**config.mk**
```make
export PLATFORM = ihp-sg13g2
export DESIGN_NAME = dmem_loader
export DESIGN_NICKNAME = d
export VERILOG_FILES = /design/src/rtl/dmem_loader.sv
export SDC_FILE = /design/constraint.sdc
export NUM_CORES = 1
export LEC_CHECK = 0
export ABC_AREA = 0
export BUFFER_PORTS_ARGS = -buffer_cell sg13g2_buf_2
export CAP_MARGIN = 5
export CORE_ASPECT_RATIO = 1.4
export CORE_MARGIN = 20
export CORE_UTILIZATION = 44
export CTS_CLUSTER_SIZE = 7
export DETAILED_ROUTE_END_ITERATION = 10
export PLACE_DENSITY = 0.68
export SLEW_MARGIN = 20
export SYNTH_ARGS = -nofsm -noshare
export SYNTH_HDL_FRONTEND = slang
export SYNTH_SLANG_ARGS = --single-unit
```
**constraint.sdc**
```tcl
create_clock -name clk -period 1.63 [get_ports clk]
set_clock_uncertainty 0.2 [all_clocks]
set_input_delay 0.0815 -clock clk [delete_from_list [all_inputs] [get_ports clk]]
set_output_delay 0.0815 -clock clk [all_outputs]
set_load 0.01 [all_outputs]
```
**src/rtl/dmem_loader.sv**
```systemverilog
// dmem_loader: packs pairs of UART bytes into 12-bit words and writes them
// sequentially into data memory starting at a programmable base address.
// Optional feature macro: DMEM_LOADER_CHECKSUM_EN (trailing XOR checksum byte).
module dmem_loader #(
  parameter int unsigned N         = 17,
  parameter int unsigned MAX_WORDS = 4096
) (
  input  logic         clk,
  input  logic         rst,
  input  logic         start,
  input  logic [11:0]  base_addr,
  input  logic [12:0]  word_count,
  input  logic [7:0]   rx_data,
  input  logic         rx_valid,
  output logic         rx_ready,
  output logic         write_en,
  output logic [11:0]  addr,
  output logic [N-1:0] datain,
  output logic         busy,
  output logic         done,
  output logic         err
);

  localparam int unsigned AW = 12;
  localparam int unsigned CW = 13;

  typedef enum logic [2:0] {
    IDLE = 3'd0,
    LO   = 3'd1,
    HI   = 3'd2,
    WR   = 3'd3,
    FIN  = 3'd4,
    CK   = 3'd5
  } state_t;

  state_t        state;
  logic [CW-1:0] count;
  logic [7:0]    lo_byte;
  logic [CW-1:0] req_count_c;

`ifdef DMEM_LOADER_CHECKSUM_EN
  logic [7:0]    xor_acc;
`endif

  // Requested word count clamped to the memory capacity
  assign req_count_c = (word_count > CW'(MAX_WORDS)) ? CW'(MAX_WORDS) : word_count;

  // Load sequencer with registered memory-port and handshake outputs
  always_ff @(posedge clk or posedge rst) begin
    if (rst) begin
      state    <= IDLE;
      count    <= '0;
      lo_byte  <= '0;
      rx_ready <= 1'b0;
      write_en <= 1'b0;
      addr     <= '0;
      datain   <= '0;
      busy     <= 1'b0;
      done     <= 1'b0;
      err      <= 1'b0;
`ifdef DMEM_LOADER_CHECKSUM_EN
      xor_acc  <= '0;
`endif
    end else begin
      write_en <= 1'b0;
      case (state)
        IDLE: begin
          if (start) begin
            addr  <= base_addr;
            count <= req_count_c;
            done  <= 1'b0;
            err   <= 1'b0;
            busy  <= 1'b1;
`ifdef DMEM_LOADER_CHECKSUM_EN
            xor_acc <= '0;
`endif
            if (req_count_c == '0) begin
`ifdef DMEM_LOADER_CHECKSUM_EN
              state    <= CK;
              rx_ready <= 1'b1;
`else
              state    <= FIN;
              rx_ready <= 1'b0;
`endif
            end else begin
              state    <= LO;
              rx_ready <= 1'b1;
            end
          end
        end

        LO: begin
          if (rx_valid) begin
            lo_byte <= rx_data;
`ifdef DMEM_LOADER_CHECKSUM_EN
            xor_acc <= xor_acc ^ rx_data;
`endif
            state   <= HI;
          end
        end

        HI: begin
          if (rx_valid) begin
            datain   <= N'({rx_data[3:0], lo_byte});
            // Upper nibble must be zero; the word is written regardless
            if (rx_data[7:4] != 4'h0) begin
              err <= 1'b1;
            end
`ifdef DMEM_LOADER_CHECKSUM_EN
            xor_acc  <= xor_acc ^ rx_data;
`endif
            write_en <= 1'b1;
            rx_ready <= 1'b0;
            state    <= WR;
          end
        end

        WR: begin
          addr  <= addr + AW'(1);
          count <= count - CW'(1);
          // A byte offered while not ready is lost: overrun
          if (rx_valid) begin
            err <= 1'b1;
          end
          if (count == CW'(1)) begin
`ifdef DMEM_LOADER_CHECKSUM_EN
            state    <= CK;
            rx_ready <= 1'b1;
`else
            state    <= FIN;
            rx_ready <= 1'b0;
`endif
          end else begin
            state    <= LO;
            rx_ready <= 1'b1;
          end
        end

`ifdef DMEM_LOADER_CHECKSUM_EN
        CK: begin
          if (rx_valid) begin
            if (rx_data != xor_acc) begin
              err <= 1'b1;
            end
            rx_ready <= 1'b0;
            state    <= FIN;
          end
        end
`endif

        FIN: begin
          busy  <= 1'b0;
          done  <= 1'b1;
          if (rx_valid) begin
            err <= 1'b1;
          end
          state <= IDLE;
        end

        default: begin
          state    <= IDLE;
          rx_ready <= 1'b0;
          busy     <= 1'b0;
        end
      endcase
    end
  end

endmodule

```
==> results.sh, run 1 <==
export IMPL_status="finished clean"
export IMPL_synth_cell_types=29
export IMPL_power_density_mw_per_mm2=757
export IMPL_final_layout_size_suffix_gt1_frac=0.211
export IMPL_synth_most_common_cell="dfrbpq_1"
export IMPL_yosys_warnings=1
export IMPL_holdPathEnd="count[12]"
export IMPL_grt_pass1_wl_mm=16.9
export IMPL_die_area_mm2=0.0215
export IMPL_via_per_inst=5.96
export IMPL_std_cell_rows=32
export IMPL_die_h_um=166
export IMPL_syn2layout_area_growth_pct=28.6
export IMPL_worstReg2RegStart="addr[0]"
export IMPL_p_seq_frac=0.586
export IMPL_timing_final_crit_share=0.927
export IMPL_core_area_mm2=0.0108
export IMPL_ant_nets=0
export IMPL_io_pins=71
export IMPL_crit_type="input pin to flip-flop"
export IMPL_arrival_ns=1.43
export IMPL_crit_fanout=4
export IMPL_min_from="count[12]"
export IMPL_final_nets=453
export IMPL_grt_overflow=0
export IMPL_synth_ff_type="dfrbpq_1"
export IMPL_rsz0062_at_grt="false"
export IMPL_synth_area_top_cells="dfrbpq_1, mux2_1, o21ai_1"
export IMPL_cp_slowest_stage_delay_ns=0.36
export IMPL_slew_violations=0
export IMPL_p_switching_w=0.00134
export IMPL_path_clk_slew_ns=0.05
export IMPL_numCtsBuffers=9
export IMPL_start_util=0.461
export IMPL_first_pass_iters=4
export IMPL_clkPwrFrac=0.101
export IMPL_synth_cells=287
export IMPL_n_antenna_cell=0
export IMPL_cap_viol_max_count=0
export IMPL_die_x_um=130
export IMPL_yosysSeqAreaShare=0.522
export IMPL_place_gp_congestion=0.529
export IMPL_h_tree_depth=3
export IMPL_total_power_w=0.00485
export IMPL_hp_class="flip-flop to flip-flop"
export IMPL_syn_area_mm2=0.00498
export IMPL_route_vias_total=2486
export IMPL_r2r_slack_ns=0.18
export IMPL_period_minus_slack_ns=1.51
export IMPL_r2r_cells=5
export IMPL_tap_cells=0
export IMPL_dr_first_iter_drc_count=121
export IMPL_fillers=576
export IMPL_ir_drop_v=0.0121
export IMPL_path_cells="dlygate4sd3_1 -> buf_2 -> nor4_1 -> nand3_1 -> a21oi_1 -> a221oi_1 -> inv_1"
export IMPL_report_final_setup_viol=0
export IMPL_fin_tns_setup_ns=0
export IMPL_worst_ep_required_time_ns=1.55
export IMPL_critPathCaptureType="flip-flop"
export IMPL_synthTopCellsByCount="dfrbpq_1, nor2_1, mux2_1, o21ai_1, nand2_1"
export IMPL_p_sw_frac=0.277
export IMPL_pre_cts_ws_ns=0.200
export IMPL_hpwl_mm=8.12
export IMPL_grt_pass1_vias=2583
export IMPL_internal_power_w=0.00350
export IMPL_synth_top_area_frac=0.522
export IMPL_layout_setup_ws_ns=0.120
export IMPL_cts_tree="done"
export IMPL_drc=0
export IMPL_crit_path_start_kind="input pin"
export IMPL_clock_sinks=53
export IMPL_power_frac_comb=0.313
export IMPL_clock_root_buffer="buf_4"
export IMPL_worst_r2r_endpoint="addr[11]"
export IMPL_avgRoutedWirePerCell_um=25.9
export IMPL_grt_start_max_net_pins=9
export IMPL_synth_seq_cells=53
export IMPL_p_leak_nw=314
export IMPL_routed_wl_mm=10.8
export IMPL_gr_usage_all_layers=0.0694
export IMPL_clockBufferDepth=2
export IMPL_synth_top_area_cell="dfrbpq_1"
export IMPL_clk_latency_ns=0.24
export IMPL_port_buffers=65
export IMPL_antenna_found_initial=0
export IMPL_hold_viol_final=0
export IMPL_syn_area_per_cell_um2=17.3
export IMPL_hold_path_cell_count=2
export IMPL_crit_slowest_cell="dlygate4sd3_1"
export IMPL_max_slew_margin=0.858
export IMPL_drv_fanout=0
export IMPL_tightest_slew_ns=0.356
export IMPL_finish_utilization=0.593
export IMPL_fmax_ghz=0.662
## cells in the final DEF, fill, tap and decap left out, drive strengths merged, types with 7 or more instances in the layout
master       instances
buf                102
dfrbpq              53
dlygate4sd3         37
nor2                27
mux2                23
o21ai               23
inv                 21
nand2               21
a22oi               15
a21oi               15
nand3               14
nand2b               9
a221oi               9
nor4                 8
nor3                 8
nor2b                7
## how the worst max path moves through the flow
stage                        startpoint        to  slack, ns  depth (start not counted)
after global placement          addr[0]  addr[11]       0.20                          5
after global routing      word_count[3]  count[8]       0.08                          7
final                     word_count[3]  count[4]       0.12                          7
after CTS                 word_count[3]  count[4]       0.18                          7
after floorplan                     rst   addr[0]       0.21                          1
after detailed placement        addr[0]  addr[11]       0.20                          5
## timing repair
action,4_1_cts,5_1_grt
hold buffers,37,0
endpoints found under the hold margin,43,0
setup buffers,0,0
gates resized for setup,0,0
## worst max-delay path: cells and delay by family
kind | cells | cell delay (ns)
compound gates | 2 | 0.36
buf+inv | 3 | 0.48
simple gates | 2 | 0.51
## metal layers
metal / vias to the layer above / global-route usage / wire length, um
Metal2: 1127 / 0.194 / 6210
Metal1: 1312 / - / -
Metal5: - / 0 / 0
Metal4: 0 / 0 / 297
Metal3: 47 / 0.0966 / 4270
## area by class of cell
| type | instances | area, um^2 | area share |
|---|---|---|---|
| inverter | 18 | 98.0 | 0.0153 |
| clock inverter | 3 | 16.3 | 0.00255 |
| timing repair buffer | 130 | 1420 | 0.222 |
| sequential | 53 | 2600 | 0.405 |
| multi-input combinational | 199 | 2110 | 0.329 |
| clock buffer | 9 | 131 | 0.0204 |
| tie | 5 | 36.3 | 0.00567 |
## logic make-up (layout without fill, tap and decap cells)
kind of cell,after synthesis,count (layout),synth area share
and+or+nand+nor,114,114,0.211
DFF,53,53,0.522
buffers and inverters,34,160,0.0536
AOI/OAI and AO/OA,62,62,0.128
other,1,5,0.00146
muxes,23,23,0.0838
## through the flow
stage                     hold WS (ns)  instance area [um^2]  instances
after floorplan                -0.0196                  5010        291
after global placement          0.0763                  5650        368
after detailed placement        0.0773                  5650        368
after CTS                        0.100                  6400        417
after global routing             0.116                  6400        417
final                           0.0966                  6400        417
## flip-flops by register name, indices dropped and copies added (netlist names)
name / flops
count: 13
err: 1
addr: 12
datain: 12
state: 3
lo_byte: 8
busy: 1
rx_ready: 1
write_en: 1
done: 1
## power by group through the flow
stage                     registers, W  clock network (W)  logic, W
after floorplan                0.00285                  0  0.000945
after global placement         0.00286                  0   0.00144
after detailed placement       0.00287                  0   0.00147
after CTS                      0.00285           0.000503   0.00153
after global routing           0.00290           0.000544   0.00168
final                          0.00284           0.000489   0.00152
Power figures use the tool's default switching activity.
==> run 2, diff against run 1 <==
- CORE_UTILIZATION: 44 -> 40
- PLACE_DENSITY: 0.68 -> 0.63
- clock period: 1.63 -> 1.8 ns (I/O delays scaled with it)
==> results.sh, run 2 (synthesis gave the netlist of run 1 again) <==
export IMPL_n_antenna_cell=0
export IMPL_worstReg2RegStart="addr[0]"
export IMPL_gr_usage_all_layers=0.0657
export IMPL_fin_tns_setup_ns=0
export IMPL_syn2layout_area_growth_pct=29.7
export IMPL_status="finished clean"
export IMPL_numCtsBuffers=9
export IMPL_die_area_mm2=0.0231
export IMPL_cp_endpoint="addr[11]"
export IMPL_tightest_slew_ns=0.283
export IMPL_rsz0062_at_grt="false"
export IMPL_h_tree_depth=3
export IMPL_placed_area_mm2=0.00562
export IMPL_layout_commonest_cell="buf_2"
export IMPL_top_register="count"
export IMPL_p_leak_nw=394
export IMPL_antenna_found_initial=0
export IMPL_final_cell_mix="buf_2, dfrbpq_1, dlygate4sd3_1"
export IMPL_io_pins=71
export IMPL_hold_viol_final=0
export IMPL_hpwl_mm=8.31
export IMPL_crit_path_start_kind="flip-flop"
export IMPL_grt_start_max_net_pins=9
export IMPL_r2r_cells=6
export IMPL_routed_wl_mm=10.9
export IMPL_path_cells="nand3_1 -> nor3_2 -> and4_1 -> a221oi_1 -> or2_1 -> dlygate4sd3_1"
export IMPL_dr_first_iter_drc_count=159
export IMPL_first_pass_iters=4
export IMPL_place_gp_congestion=0.516
export IMPL_final_nets=458
export IMPL_worst_r2r_endpoint="addr[11]"
export IMPL_ir_drop_v=0.00588
export IMPL_hp_class="input pin to flip-flop"
export IMPL_start_util=0.412
export IMPL_port_buffers=65
export IMPL_crit_fanout=6
export IMPL_path_clk_slew_ns=0.05
export IMPL_slew_violations=0
export IMPL_clockBufferDepth=2
export IMPL_route_metal3_wl_mm=4.46
export IMPL_timing_final_crit_share=0.953
export IMPL_cp_startpoint="addr[0]"
export IMPL_period_minus_slack_ns=1.72
export IMPL_grt_pass1_vias=2554
export IMPL_largestRegisters="count (13), addr (12), datain (12)"
export IMPL_ant_nets=0
export IMPL_final_layout_size_suffix_gt1_frac=0.204
export IMPL_largest_register_ffs=13
export IMPL_drt_metal2_wl_mm=6.02
export IMPL_max_slew_margin=0.887
export IMPL_tap_cells=0
export IMPL_grt_pass1_wl_mm=16.6
export IMPL_cap_viol_max_count=0
export IMPL_die_x_um=134
export IMPL_routed_wl_metal4_um=386
export IMPL_cp_slowest_stage_delay_ns=0.37
export IMPL_final_area_mm2=0.00646
export IMPL_grt_overflow=0
export IMPL_core_area_mm2=0.0121
export IMPL_arrival_ns=1.65
export IMPL_fmax_ghz=0.583
export IMPL_crit_type="flip-flop to flip-flop"
export IMPL_drv_fanout=0
export IMPL_crit_slowest_cell="dlygate4sd3_1"
export IMPL_worst_ep_required_time_ns=1.73
export IMPL_via_per_inst=5.96
export IMPL_clock_root_buffer="buf_4"
export IMPL_report_final_setup_viol=0
export IMPL_route_vias_total=2516
export IMPL_power_density_mw_per_mm2=683
export IMPL_avgRoutedWirePerCell_um=25.8
export IMPL_clock_sinks=53
export IMPL_r2r_slack_ns=0.08
export IMPL_clk_latency_ns=0.24
export IMPL_drc=0
export IMPL_critPathCaptureType="flip-flop"
export IMPL_cts_tree="done"
export IMPL_die_h_um=172
export IMPL_std_cell_rows=34
-- run 2: changes by cell type in the layout (fill, tap and decap cells not counted), sizes merged --
cell,previous run,this run
dlygate4sd3,37,40
buf,102,104
-- run 2: worst min-delay path by stage --
stage	from	endpoint	slack, ns	depth (start not counted)
after floorplan	word_count[8]	count[8]	-0.01	2
after global placement	count[12]	count[12]	0.08	2
after detailed placement	word_count[5]	count[5]	0.08	3
after CTS	word_count[12]	count[7]	0.05	5
after global routing	word_count[12]	count[7]	0.08	5
final	word_count[12]	count[7]	0.07	5
-- run 2: routing by layer --
metal | up-vias | share of wire | global-route usage
Metal3 | 62 | 0.41 | 0.0892
Metal4 | 0 | 0.036 | 0
Metal1 | 1326 | - | -
Metal2 | 1128 | 0.55 | 0.186
Metal5 | - | 0 | 0
-- run 2: where the power goes --
group / total [W] / internal [W] / switching (W)
Combinational: 0.00139 / 0.000685 / 0.000702
Sequential: 0.00258 / 0.00231 / 0.000271
Clock: 0.000444 / 0.000189 / 0.000255
-- run 2: repair_timing --
| action | CTS | global route |
|---|---|---|
| setup buffers | 0 | 4 |
| hold endpoints to repair | 46 | 0 |
| setup endpoints to repair | 0 | 1 |
| resized for setup | 0 | 2 |
| hold buffers | 40 | 0 |
-- run 2: layout make-up --
type / instances / area (um^2)
clock inverter: 3 / 16.3
tie: 5 / 36.3
fill: 675 / 5640
clock buffer: 9 / 131
sequential: 53 / 2600
timing repair buffer: 135 / 1460
multi-input combinational: 199 / 2110
inverter: 18 / 98.0
-- run 2: through the flow --
stage / util / power, W / std cells / setup WS [ns] / hold WS [ns]
floorplan: - / 0.00344 / 291 / 0.374 / -0.0111
CTS: 0.531 / 0.00442 / 418 / 0.0262 / 0.0471
global placement: 0.465 / 0.00390 / 366 / 0.370 / 0.0773
detailed placement: 0.465 / 0.00391 / 366 / 0.315 / 0.0808
global route: 0.534 / 0.00466 / 422 / 0.0200 / 0.0767
finish: 0.534 / 0.00441 / 422 / 0.0839 / 0.0714
-- run 2: critical path, delay by kind of cell, from the launching register on --
kind | cells | cell delay [ns]
flops | 1 | 0.23
simple gates | 4 | 0.72
compound gates | 1 | 0.08
buf+inv | 1 | 0.37
